==> config.mk <==
export PLATFORM = ihp-sg13g2
export DESIGN_NAME = func_unit_seq
export DESIGN_NICKNAME = d
export VERILOG_FILES = /design/src/rtl/func_unit_seq.sv
export SDC_FILE = /design/constraint.sdc
export NUM_CORES = 1
export LEC_CHECK = 0
export BUFFER_PORTS_ARGS = -buffer_cell sg13g2_buf_2
export CORE_ASPECT_RATIO = 0.75
export CORE_MARGIN = 20
export CORE_UTILIZATION = 50
export DETAILED_ROUTE_END_ITERATION = 12
export PLACE_DENSITY = 0.69
export REMOVE_ABC_BUFFERS = 1
export SLEW_MARGIN = 20
export SYNTH_ARGS = -nofsm -noshare
export SYNTH_HDL_FRONTEND = slang
export SYNTH_SLANG_ARGS = --single-unit
export TNS_END_PERCENT = 1
==> constraint.sdc <==
create_clock -name clk -period 3.7 [get_ports clk]
set_input_delay 0.37 -clock clk [delete_from_list [all_inputs] [get_ports clk]]
set_output_delay 0.37 -clock clk [all_outputs]
set_load 0.05 [all_outputs]
==> src/rtl/func_unit_seq.sv <==
// func_unit_seq: multi-cycle two-operand unit with swap, add/sub, shift-add multiply and restoring divide.
module func_unit_seq #(
  parameter int WIDTH = 8,
  localparam int CW = $clog2(WIDTH + 1)
) (
  input  logic             clk,
  input  logic             rst_n,
  input  logic             start,
  input  logic [1:0]       mode,
  input  logic [WIDTH-1:0] a,
  input  logic [WIDTH-1:0] b,
  output logic [WIDTH-1:0] x,
  output logic [WIDTH-1:0] y,
  output logic             flag,
  output logic             busy,
  output logic             done
);
  typedef enum logic {IDLE, CALC} state_t;
  state_t state, state_nx;
  logic [CW-1:0] cnt;
  logic [1:0] rmode;
  logic [WIDTH-1:0] ra, rb, diff, x_nx, y_nx;
  logic [2*WIDTH-1:0] acc;
  logic [WIDTH:0] sum, trial;
  logic fin, ge, flag_nx;
  assign busy = state == CALC;
  assign fin = busy && cnt == '0;
  assign sum = {1'b0, ra} + {1'b0, rb};
  // restoring-divide step: remainder lives in acc low half, quotient shifts into ra
  assign trial = {acc[WIDTH-1:0], ra[WIDTH-1]};
  assign ge = trial >= {1'b0, rb};
  assign diff = trial[WIDTH-1:0] - rb;
  always_comb begin
    state_nx = state;
    state_nx = state == IDLE ? (start ? CALC : IDLE) : (fin ? IDLE : CALC);
  end
  always_comb begin
    x_nx = rmode == 2'b00 ? rb : rmode == 2'b01 ? sum[WIDTH-1:0] : rmode == 2'b10 ? acc[WIDTH-1:0] : ra;
    y_nx = rmode == 2'b00 ? ra : rmode == 2'b01 ? ra - rb : rmode == 2'b10 ? acc[2*WIDTH-1:WIDTH] : acc[WIDTH-1:0];
    flag_nx = rmode == 2'b01 ? sum[WIDTH] : rmode == 2'b10 ? |acc[2*WIDTH-1:WIDTH] : rmode == 2'b11 ? rb == '0 : 1'b0;
  end
  always_ff @(posedge clk or negedge rst_n)
    if (!rst_n) state <= IDLE;
    else state <= state_nx;
  always_ff @(posedge clk or negedge rst_n) begin
    if (!rst_n) begin
      cnt <= '0;
      rmode <= '0;
      ra <= '0;
      rb <= '0;
      acc <= '0;
      x <= '0;
      y <= '0;
      flag <= 1'b0;
      done <= 1'b0;
    end else begin
      done <= fin;
      if (state == IDLE && start) begin
        ra <= a;
        rb <= b;
        rmode <= mode;
        acc <= '0;
        cnt <= mode[1] ? CW'(WIDTH) : '0;
      end else if (busy && !fin) begin
        cnt <= cnt - CW'(1);
        if (rmode == 2'b10) begin
          // MSB-first shift-add: acc = 2*acc + (multiplier bit ? multiplicand : 0)
          acc <= {acc[2*WIDTH-2:0], 1'b0} + {{WIDTH{1'b0}}, (ra[WIDTH-1] ? rb : {WIDTH{1'b0}})};
          ra <= ra << 1;
        end else begin
          acc <= {{WIDTH{1'b0}}, (ge ? diff : trial[WIDTH-1:0])};
          ra <= {ra[WIDTH-2:0], ge};
        end
      end else if (fin) begin
        x <= x_nx;
        y <= y_nx;
        flag <= flag_nx;
      end
    end
  end
endmodule

==> ihp-sg13g2_excerpts/config.mk <==
# Excerpt of ihp-sg13g2/config.mk
# A value set with ?= is a default, which the design's own settings replace.
export DONT_USE_CELLS += \
sg13g2_lgcp_1 \
sg13g2_sighold \
sg13g2_slgcp_1 \
sg13g2_dfrbp_2
export MIN_ROUTING_LAYER    ?= Metal2
export MAX_ROUTING_LAYER    ?= Metal5
==> ihp-sg13g2_excerpts/tech.lef <==
# Excerpt of ihp-sg13g2/lef/sg13g2_tech.lef
LAYER Metal2
  TYPE ROUTING ;
  DIRECTION VERTICAL ;
  PITCH 0.48 ;
  WIDTH 0.20 ;
END Metal2
LAYER Metal3
  TYPE ROUTING ;
  DIRECTION HORIZONTAL ;
  PITCH 0.42 ;
  WIDTH 0.20 ;
END Metal3
LAYER Metal4
  TYPE ROUTING ;
  DIRECTION VERTICAL ;
  PITCH 0.48 ;
  WIDTH 0.20 ;
END Metal4
LAYER Metal5
  TYPE ROUTING ;
  DIRECTION HORIZONTAL ;
  PITCH 0.42 ;
  WIDTH 0.20 ;
END Metal5
# Excerpt of ihp-sg13g2/lef/sg13g2_stdcell.lef
SITE CoreSite
  CLASS CORE ;
  SIZE 0.48 BY 3.78 ;
END CoreSite
==> ihp-sg13g2_excerpts/setRC.tcl <==
# Excerpt of ihp-sg13g2/setRC.tcl
# Resistance in kohm and capacitance in pF, per um of wire. Final timing uses extracted values instead.
set_layer_rc -layer Metal2 -resistance 2.53519E-03 -capacitance 1.69121E-04
set_layer_rc -layer Metal3 -resistance 1.54329E-03 -capacitance 1.82832E-04
set_layer_rc -layer Metal4 -resistance 6.31424E-04 -capacitance 1.66454E-04
set_layer_rc -layer Metal5 -resistance 6.84051E-04 -capacitance 8.57431E-05
set_wire_rc -signal -resistance 2.07259E-03 -capacitance 1.73072E-04
set_wire_rc -clock -resistance 2.48603E-03 -capacitance 1.44812E-04
==> ihp-sg13g2_excerpts/cells.lib <==
/* An excerpt, not the whole library; the values are those that the flow read. It holds, for a
   selection of cell families, the type with the most instances after synthesis of the first run. It
   also covers part of the worst setup path after synthesis of the first run. Some of that path's
   arcs have their delay table, with only the index points near the path's slews and loads. Where
   several tables fit an arc's edges, the slowest sets its delay; tables that set no delay on this
   path are left out. Further tables are examples, with their first few index points only. Other
   cells, attributes and tables are omitted. */
/* ihp-sg13g2/lib/sg13g2_stdcell_typ_1p20V_25C.lib */
library (sg13g2_stdcell_typ_1p20V_25C) {
  delay_model : table_lookup;
  capacitive_load_unit (1,pf);
  leakage_power_unit : "1pW";
  time_unit : "1ns";
  voltage_unit : "1V";
  nom_temperature : 25;
  nom_voltage : 1.2;
  operating_conditions (sg13g2_stdcell_typ_1p20V_25C) {
    process : 1;
    temperature : 25;
    voltage : 1.2;
  }
  power_lut_template (POWER_7x7ds1) {
    variable_1 : input_transition_time;
    variable_2 : total_output_net_capacitance;
  }
  lu_table_template (TIMING_DELAY_7x7ds1) {
    variable_1 : input_net_transition;
    variable_2 : total_output_net_capacitance;
  }
  power_lut_template (passive_POWER_7x1ds1) {
    variable_1 : input_transition_time;
  }
  cell (sg13g2_a221oi_1) {
    area : 14.5152;
    pin (Y) {
      direction : "output";
      function : "!((A1*A2)+(B1*B2)+C1)";
      max_capacitance : 0.3;
      timing () {
        related_pin : "B2";
        timing_sense : negative_unate;
        timing_type : combinational;
        when : "(A1 * !A2 * B1 * !C1)";
        cell_rise (TIMING_DELAY_7x7ds1) {
          index_1 ("0.0186, 0.0966");
          index_2 ("0.001, 0.0234");
          values ( \
            "0.107336, 0.3069", \
            "0.136267, 0.33759" \
          );
        }
      }
    }
    pin (A1) {
      direction : "input";
      capacitance : 0.00296655;
    }
    pin (A2) {
      direction : "input";
      capacitance : 0.00300247;
    }
    pin (B1) {
      direction : "input";
      capacitance : 0.00292453;
    }
    pin (B2) {
      direction : "input";
      capacitance : 0.00302059;
    }
    pin (C1) {
      direction : "input";
      capacitance : 0.0028559;
    }
  }
  cell (sg13g2_buf_1) {
    area : 7.2576;
    cell_leakage_power : 110.317;
    pin (X) {
      direction : "output";
      function : "A";
      max_capacitance : 0.3;
    }
    pin (A) {
      direction : "input";
      capacitance : 0.00226339;
    }
  }
  cell (sg13g2_buf_8) {
    area : 23.5872;
    pin (X) {
      direction : "output";
      function : "A";
      max_capacitance : 2.4;
      timing () {
        related_pin : "A";
        timing_sense : positive_unate;
        timing_type : combinational;
        cell_fall (TIMING_DELAY_7x7ds1) {
          index_1 ("0.0186, 0.0966");
          index_2 ("0.001, 0.1872");
          values ( \
            "0.0630408, 0.128584", \
            "0.100198, 0.166951" \
          );
        }
      }
    }
    pin (A) {
      direction : "input";
      capacitance : 0.00856578;
    }
  }
  cell (sg13g2_dfrbpq_1) {
    area : 48.9888;
    cell_leakage_power : 510.516;
    pin (Q) {
      direction : "output";
      function : "IQ";
      max_capacitance : 0.3;
      timing () {
        related_pin : "CLK";
        timing_sense : non_unate;
        timing_type : rising_edge;
        cell_fall (TIMING_DELAY_7x7ds1) {
          index_1 ("0.0186, 0.0966, 0.174");
          index_2 ("0.001, 0.0234");
          values ( \
            "0.154285, 0.209118", \
            "0.191894, 0.246853", \
            "0.217177, 0.272107" \
          );
        }
      }
    }
    pin (CLK) {
      direction : "input";
      capacitance : 0.00276968;
      internal_power () {
        rise_power (passive_POWER_7x1ds1) {
          index_1 ("0.0186, 0.0966");
          values ( \
            "0.0110468, 0.0106605" \
          );
        }
      }
    }
    pin (D) {
      direction : "input";
      capacitance : 0.00141962;
    }
    pin (RESET_B) {
      direction : "input";
      capacitance : 0.00508666;
    }
    ff (IQ,IQN) {
      clear : "RESET_B'";
      clocked_on : "CLK";
      next_state : "D";
    }
  }
  cell (sg13g2_nand2_1) {
    area : 7.2576;
    cell_leakage_power : 81.2456;
    pin (Y) {
      direction : "output";
      function : "!(A*B)";
      max_capacitance : 0.3;
    }
    pin (A) {
      direction : "input";
      capacitance : 0.00288593;
    }
    pin (B) {
      direction : "input";
      capacitance : 0.00297812;
    }
  }
  cell (sg13g2_nand3_1) {
    area : 9.072;
    pin (Y) {
      direction : "output";
      function : "!(A*B*C)";
      max_capacitance : 0.3;
      timing () {
        related_pin : "B";
        timing_sense : negative_unate;
        timing_type : combinational;
        cell_fall (TIMING_DELAY_7x7ds1) {
          index_1 ("0.0186, 0.0966");
          index_2 ("0.001, 0.0234");
          values ( \
            "0.0533148, 0.188643", \
            "0.0793009, 0.223065" \
          );
        }
      }
    }
    pin (A) {
      direction : "input";
      capacitance : 0.00287977;
    }
    pin (B) {
      direction : "input";
      capacitance : 0.00300949;
    }
    pin (C) {
      direction : "input";
      capacitance : 0.00297917;
    }
  }
  cell (sg13g2_nor2_1) {
    area : 7.2576;
    cell_leakage_power : 82.9235;
    pin (Y) {
      direction : "output";
      function : "!(A+B)";
      max_capacitance : 0.3;
    }
    pin (A) {
      direction : "input";
      capacitance : 0.00304068;
    }
    pin (B) {
      direction : "input";
      capacitance : 0.00291906;
    }
  }
  cell (sg13g2_nor3_1) {
    area : 9.072;
    pin (Y) {
      direction : "output";
      function : "!(A+B+C)";
      max_capacitance : 0.3;
      timing () {
        related_pin : "B";
        timing_sense : negative_unate;
        timing_type : combinational;
        cell_fall (TIMING_DELAY_7x7ds1) {
          index_1 ("0.0966, 0.174");
          index_2 ("0.001, 0.0234, 0.039");
          values ( \
            "0.0555303, 0.123415, 0.159222", \
            "0.071386, 0.158705, 0.200644" \
          );
        }
      }
    }
    pin (A) {
      direction : "input";
      capacitance : 0.00301098;
    }
    pin (B) {
      direction : "input";
      capacitance : 0.00302226;
    }
    pin (C) {
      direction : "input";
      capacitance : 0.00289876;
    }
  }
  cell (sg13g2_o21ai_1) {
    area : 9.072;
    cell_leakage_power : 126.64;
    pin (Y) {
      direction : "output";
      function : "!((A1+A2)*B1)";
      max_capacitance : 0.3;
      internal_power () {
        related_pin : "B1";
        rise_power (POWER_7x7ds1) {
          index_1 ("0.0186, 0.0966, 0.174");
          index_2 ("0.001, 0.0234");
          values ( \
            "0.00172614, 0.00224959", \
            "0.00156982, 0.00200902", \
            "0.00172095, 0.00186158" \
          );
        }
      }
    }
    pin (A1) {
      direction : "input";
      capacitance : 0.00337155;
    }
    pin (A2) {
      direction : "input";
      capacitance : 0.0033406;
    }
    pin (B1) {
      direction : "input";
      capacitance : 0.00320963;
    }
  }
  cell (sg13g2_or3_1) {
    area : 12.7008;
    pin (X) {
      direction : "output";
      function : "(A+B+C)";
      max_capacitance : 0.3;
      timing () {
        related_pin : "A";
        timing_sense : positive_unate;
        timing_type : combinational;
        cell_rise (TIMING_DELAY_7x7ds1) {
          index_1 ("0.0186, 0.0966, 0.174");
          index_2 ("0.001, 0.0234, 0.039");
          values ( \
            "0.0645564, 0.132197, 0.175907", \
            "0.105442, 0.173477, 0.217147", \
            "0.133239, 0.202366, 0.245998" \
          );
        }
      }
    }
    pin (A) {
      direction : "input";
      capacitance : 0.00259423;
    }
    pin (B) {
      direction : "input";
      capacitance : 0.00252763;
    }
    pin (C) {
      direction : "input";
      capacitance : 0.00240308;
    }
  }
}
=== Use of the excerpt's cells after synthesis of the first run ===
{| class="wikitable"
|+ Cells by type
! cell type !! number !! area of all instances (µm²)
|-
| nand2_1 || 80 || 580.6
|-
| o21ai_1 || 77 || 698.5
|-
| nor2_1 || 62 || 450.0
|-
| dfrbpq_1 || 57 || 2792.4
|-
| buf_1 || 52 || 377.4
|-
| nand3_1 || 29 || 263.1
|-
| nor3_1 || 25 || 226.8
|-
| a221oi_1 || 13 || 188.7
|-
| or3_1 || 3 || 38.1
|-
| buf_8 || 1 || 23.6
|-
| types not in the excerpt (20) || 242 || 2686.3
|-
| all cells || 641 || 8325.4
|}

=== Cell delays on the worst setup path before layout of the first run ===
Ideal clock, no wire load.

* Path type: reg2reg
* Launch clock arrival: 0.0000 ns

{| class="wikitable"
|+ Arcs
! cell type !! timing arc !! transitions !! slew at the input (ns) !! load (pF) !! arc delay (ns)
|-
| dfrbpq_1 || CLK -> Q || rise -> fall || 0.0000 || 0.0084 || 0.1635
|-
| buf_8 || A -> X || fall -> fall || 0.0358 || 0.0129 || 0.0754
|-
| nand2b_2 || A_N -> Y || fall -> fall || 0.0211 || 0.0146 || 0.1164
|-
| a221oi_1 || B2 -> Y || fall -> rise || 0.0594 || 0.0109 || 0.2114
|-
| or4_1 || C -> X || rise -> rise || 0.2050 || 0.0057 || 0.1510
|-
| nand3_1 || B -> Y || rise -> fall || 0.0402 || 0.0058 || 0.0898
|-
| a221oi_1 || A2 -> Y || fall -> rise || 0.0750 || 0.0056 || 0.1815
|-
| or3_1 || A -> X || rise -> rise || 0.1397 || 0.0039 || 0.1297
|-
| buf_4 || A -> X || rise -> rise || 0.0318 || 0.0169 || 0.0909
|-
| o21ai_1 || A2 -> Y || rise -> fall || 0.0348 || 0.0108 || 0.0866
|-
| a221oi_1 || A2 -> Y || fall -> rise || 0.0845 || 0.0030 || 0.1622
|-
| nor3_1 || B -> Y || rise -> fall || 0.1087 || 0.0014 || 0.0594
|}

* Arrival: 1.5177 ns
* Data required time: 3.5741 ns
* Setup slack: 2.0563 ns

==> impl_metrics.csv, run 1 <==
group,metric,value,unit
route,vias,4820,
power,leakagePower,443,nW
logic_synthesis,postSynthCellCount,641,
floorplanning,die-area,0.0287,mm2
route,dr.max_layer_used,"Metal5",
critical_path,path_max_fanout,7,
min_path,hp-class,"input port to register",
sta,hold_violations,0,
logic_synthesis,synth_area,0.00833,mm2
place,dp_hpwl,15.2,mm
sta,clock_skew,0.00910,ns
global_route,grt_pass1_vias,4798,
logic_synthesis,synthXorXnorAreaFrac,6.28,%
place,io_buffers,39,
clock_tree,postCtsHoldBufs,0,
critical_path,crit_required,3.86,ns
layout,area_growth_syn_to_layout,13.7,%
sta,drv_fanout,1,
sta,maxSlewHeadroom,80.7,%
logic_synthesis,synth_simple_gate_area_share,28.7,%
clock_tree,cts_setup_buffers,0,
floorplanning,start_util,52.9,%
floorplanning,row_count,28,
floorplanning,core,0.0157,mm2
logic_synthesis,ys_types,30,
sta,rsz0062_at_grt,"false",
critical_path,worst-setup-path-type,"register to register",
logic_synthesis,syn_avg_cell_area,13.0,um2
logic_synthesis,yosysSeqAreaShare,33.5,%
outcome,status,"finished with violations",
sta,setup_viol,0,
sta,slew_violations,0,
clock_tree,numCtsBuffers,17,
clock_tree,clock_path_buffers,2,
global_route,grt_start_max_net_pins,17,
layout,diodes,0,
sta,fmax,495,MHz
global_route,grt_first_pass_wirelength,30.6,mm
sta,timing.hold.ws,0.233,ns
global_route,grt.total_usage,9.05,%
floorplanning,die_h,152,um
critical_path,cp-end-kind,"register",
route,drtAntennaViolNets,0,
logic_synthesis,synth_compound_area_share,19.2,%
layout,fin_nets,725,
sta,setup_tns,0,ns
critical_path,worstSetupStartpointType,"register",
global_route,gr-total-overflow,0,
floorplanning,die_w,189,um
power,powerDensity,474,mW/mm2
route,routedWlPerCell,27.3,um
critical_path,cp.arrival,2.18,ns
sta,worst_slew_pin_slew,0.484,ns
power,peakVddDrop,18900,uV
route,wl_metal2,8.89,mm
clock_tree,insertion_delay,0.30,ns
route,drc_errors,0,
clock_tree,cts_max_level,4,
floorplanning,tap_cells,0,
route,drt_iter0_markers,355,
logic_synthesis,yosys_warnings,1,
sta,period_needed,2.02,ns
clock_tree,clk_pin_slew_worst_paths,0.03,ns
route,vias_per_cell,6.80,
sta,fin_crit_sh,54.6,%
place,gp_congestion,0.487,
layout,nFillCells,879,
logic_synthesis,synth_comb_area_leader,"simple AND/OR/NAND/NOR gates",
layout,drive_above_1_share,8.04,%
global_route,antenna_found_initial,0,
route,metal4_length,1.10,mm
floorplanning,ios,40,
job,drv_cap,0,
logic_synthesis,synthMuxAreaShare,4.79,%
logic_synthesis,yosys_register_bits,57,
route,wl_metal3,9.25,mm
clock_tree,cts_tree,"done",
clock_tree,cts_sinks,57,
route,routed_wl,19.4,mm
clock_tree,cts_root_buf,"buf_8",
outcome,violations,"fanout limit",
clock_tree,cts_resized,0,
route,drtPass1Iterations,4,
## worst paths after layout
check / start / depth (start not counted) / end / slack, ns
worst max-delay path: acc[1] / 10 / acc[15] / 1.68
worst min-delay path: b[5] / 3 / rb[5] / 0.23
worst max register to register: acc[1] / 10 / acc[15] / 1.68
worst min register to register: y[1] / 2 / y[1] / 0.29
max in group asynchronous: rst_n / 4 / x[4] / 2.63
min in group asynchronous: rst_n / 2 / acc[10] / 0.51
## cell families (layout without fill, tap and decap cells)
family / Yosys count / after routing
simple gates: 277 / 277
compound gates: 161 / 161
buf+inv: 88 / 156
flops: 57 / 57
xor+xnor: 36 / 36
mux: 22 / 22
## layout make-up
cell class	instances	area (um2)	area share, %
flip-flops and latches	57	2790	29.5
multi-input cells	496	4910	51.9
clock inverters	7	38.1	0.402
repair buffers	104	826	8.72
inverters	28	152	1.61
clock buffers	17	749	7.91
## layout by cell type (no fill, tap or decap), drive strengths merged, types with 9 or more instances in the layout
cell | synthesis | final
nand2b | 15 | 15
a221oi | 13 | 13
a21oi | 41 | 41
buf | 60 | 121
inv | 28 | 35
nand4 | 9 | 9
dfrbpq | 57 | 57
nor3 | 25 | 25
o21ai | 77 | 77
mux2 | 22 | 22
nor2 | 62 | 62
nand3 | 29 | 29
nor4 | 12 | 12
nand2 | 80 | 80
xnor2 | 28 | 28
nor2b | 11 | 11
a22oi | 22 | 22
## power by group
part           internal (W)  switching (W)
combinational      0.000822        0.00140
sequential          0.00119       0.000185
clock              0.000651       0.000240
## cells in the mapped netlist
cell | instances | area share [%]
dfrbpq_1 | 57 | 34
nor3_1 | 25 | 2.7
nand3b_1 | 8 | 1.2
nand4_1 | 9 | 1.2
or2_1 | 4 | 0.44
a221oi_1 | 13 | 2.3
a22oi_1 | 22 | 2.9
and3_1 | 5 | 0.76
nand2_1 | 80 | 7.0
nand2b_1 | 14 | 1.5
buf_1 | 52 | 4.5
mux2_1 | 22 | 4.8
buf_4 | 1 | 0.17
and4_1 | 2 | 0.35
a21o_1 | 8 | 1.2
or3_1 | 3 | 0.46
nor4_1 | 12 | 1.6
a21oi_1 | 41 | 4.5
xor2_1 | 8 | 1.4
buf_2 | 6 | 0.65
nand3_1 | 29 | 3.2
inv_1 | 28 | 1.8
nand2b_2 | 1 | 0.17
o21ai_1 | 77 | 8.4
nor2_1 | 62 | 5.4
xnor2_1 | 28 | 4.9
nor2b_1 | 11 | 1.2
buf_8 | 1 | 0.28
and2_1 | 8 | 0.87
or4_1 | 4 | 0.70
## sequential cells by signal, indices dropped and copies added, names as in the netlist
| signal | cells |
|---|---|
| x | 8 |
| busy | 1 |
| flag | 1 |
| cnt | 4 |
| ra | 8 |
| rmode | 2 |
| rb | 8 |
| done | 1 |
| y | 8 |
| acc | 16 |
## routing by layer
metal   up-vias  global-route usage [%]
Metal4       12                   0.446
Metal1     2392                       -
Metal2     2243                    20.6
Metal5        -                       0
Metal3      173                    15.7
## worst max-delay path, stage by stage (launching register included)
cell	delay, ns
dfrbpq_1	0.21
buf_1	0.17
a22oi_1	0.17
nor4_1	0.19
nor4_1	0.12
nor3_1	0.19
nor4_1	0.11
o21ai_1	0.32
nand4_1	0.20
xor2_1	0.13
o21ai_1	0.09
## stage by stage
step / cell area (um2) / setup slack (ns) / power [W] / std cells / utilization, %
floorplan: 7860 / 1.77 / 0.00289 / 581 / -
global placement: 8680 / 1.87 / 0.00350 / 685 / 55.1
detailed placement: 8680 / 1.80 / 0.00355 / 685 / 55.1
CTS: 9470 / 1.74 / 0.00447 / 709 / 60.1
global route: 9470 / 1.53 / 0.00476 / 709 / 60.1
finish: 9470 / 1.68 / 0.00449 / 709 / 60.1
Power figures use the tool's default switching activity.
==> inputs of run 2 (changes only) <==
- PLACE_DENSITY: 0.69 -> 0.72
- clock period: 3.7 -> 1.8 ns (I/O delays scaled with it)
==> impl_metrics.csv, run 2 (synthesis results as in run 1) <==
group,metric,value,unit
place,gp_congestion,0.492,
sta,period_needed,1.72,ns
layout,diodes,0,
critical_path,slowest_delay,0.27,ns
critical_path,path_max_fanout,8,
route,vias,4928,
sta,slew_violations,0,
floorplanning,row_count,28,
floorplanning,die_h,152,um
outcome,status,"finished with violations",
route,routed_wl,19.7,mm
global_route,gr-total-overflow,0,
clock_tree,postCtsHoldBufs,0,
route,drc_errors,0,
power,sequentialPowerShare,30.2,%
floorplanning,ios,40,
layout,layout_common_cells,"nand2_1 (80), buf_1 (79), o21ai_1 (77)",
place,io_buffers,39,
sta,setup_viol,0,
clock_tree,cts_root_buf,"buf_8",
sta,drv_fanout,1,
critical_path,worst-setup-path-type,"register to register",
job,drv_cap,0,
critical_path,critical_path.slowest_cell,"a221oi_1",
route,drtAntennaViolNets,0,
global_route,grt_start_max_net_pins,17,
power,combPwrFrac,50.1,%
floorplanning,die-area,0.0287,mm2
route,vias_per_cell,6.76,
floorplanning,tap_cells,0,
layout,final_common_cell,"nand2_1",
layout,final_cells,729,
floorplanning,start_util,52.9,%
clock_tree,insertion_delay,0.30,ns
place,dp_hpwl,15.4,mm
critical_path,reg2regPathDepth,10,
sta,fin_crit_sh,95.6,%
min_path,hp-class,"input port to register",
layout,area_growth_syn_to_layout,15.9,%
place,dpl_cell_area,0.00882,mm2
clock_tree,cts_max_level,4,
sta,maxSlewHeadroom,86.2,%
global_route,grt.total_usage,9.21,%
clock_tree,numCtsBuffers,17,
clock_tree,cts_tree,"done",
global_route,grt_first_pass_wirelength,30.6,mm
layout,utilization,61.3,%
power,leakagePower,433,nW
layout,drive_above_1_share,9.33,%
place,place_inst,703,
layout,top_register,"acc",
power,powerDensity,972,mW/mm2
global_route,grt_pass1_vias,4703,
clock_tree,clk_pin_slew_worst_paths,0.03,ns
global_route,antenna_found_initial,0,
sta,hold_violations,0,
power,p_total,0.00938,W
layout,largest_register_ffs,16,
critical_path,cp_cell_sequence,"buf_1, nand2b_1, nand2_1, a221oi_1, nor4_1, nor3_1, nor2_1, xnor2_1, mux2_1, nand4_1",
power,p_clk_share,19.7,%
route,drtPass1Iterations,5,
route,drt_iter0_markers,312,
route,routedWlPerCell,27.0,um
layout,nFillCells,872,
sta,clock_skew,0.00858,ns
critical_path,crit_required,1.97,ns
floorplanning,core,0.0157,mm2
sta,rsz0062_at_grt,"false",
critical_path,cp.arrival,1.89,ns
power,peakVddDrop,36700,uV
critical_path,cp-end-kind,"register",
critical_path,worstSetupStartpointType,"register",
clock_tree,cts_sinks,57,
layout,final_area,0.00965,mm2
power,swShare,40.8,%
sta,worst_slew_pin_slew,0.347,ns
layout,fin_nets,745,
outcome,violations,"fanout limit",
floorplanning,die_w,189,um
power,p_int,0.00555,W
power,switchingPower,0.00383,W
clock_tree,clock_path_buffers,2,
sta,fmax,581,MHz
min_path,holdPathStages,3,
==> run 2: cell type report <==
type | instances | area [um2] | area share (%)
Clock buffer | 17 | 749 | 7.77
Sequential cell | 57 | 2800 | 29.0
Inverter | 28 | 152 | 1.58
Timing Repair Buffer | 124 | 982 | 10.2
Multi-Input combinational cell | 496 | 4930 | 51.1
Clock inverter | 7 | 38.1 | 0.395
==> run 2: routing by layer <==
layer | routed length, um | up-vias | track usage [%] | share of wire (%)
Metal1 | - | 2437 | - | -
Metal2 | 8900 | 2237 | 20.8 | 45
Metal3 | 9570 | 248 | 16.4 | 49
Metal4 | 1160 | 6 | 0.123 | 5.9
Metal5 | 77 | - | 0 | 0.39
==> run 2: per-stage QoR <==
step                      setup WS (ns)  hold slack (ns)  setup TNS (ns)
final                            0.0789           0.0422               0
after global routing            0.00187          0.00803               0
after CTS                        0.0567           0.0190               0
after detailed placement         0.0463            0.282               0
after global placement            0.116            0.272               0
after floorplan                  -0.115            0.272           -1.04
==> run 2: power groups by stage <==
stage / logic, W / registers (W) / clock network [W]
floorplan: 0.00275 / 0.00320 / 0
global placement: 0.00447 / 0.00280 / 0
detailed placement: 0.00456 / 0.00283 / 0
CTS: 0.00459 / 0.00282 / 0.00187
global route: 0.00511 / 0.00288 / 0.00193
finish: 0.00470 / 0.00283 / 0.00185
==> run 2: path summary, 6_finish.rpt <==
path,from,end,slack (ns)
max,rb[2],y[6],0.08
min,b[5],rb[5],0.04
max reg2reg,rb[2],y[6],0.08
min reg2reg,x[7],x[7],0.29
max in group asynchronous,rst_n,rb[3],1.21
min in group asynchronous,rst_n,x[4],0.15
==> run 2: what timing repair did <==
action	4_1_cts	5_1_grt
setup buffers	0	2
endpoints found under the setup margin	0	18
gates resized for setup	0	6
==> run 2: critical path: cells and delay by family, from the launching register on <==
family,cells,cell delay (ns)
AND/OR/NAND/NOR,6,0.68
XOR/XNOR,1,0.11
multiplexers,1,0.15
buffers and inverters,1,0.18
flip-flops,1,0.23
AO/OA/AOI/OAI,1,0.27
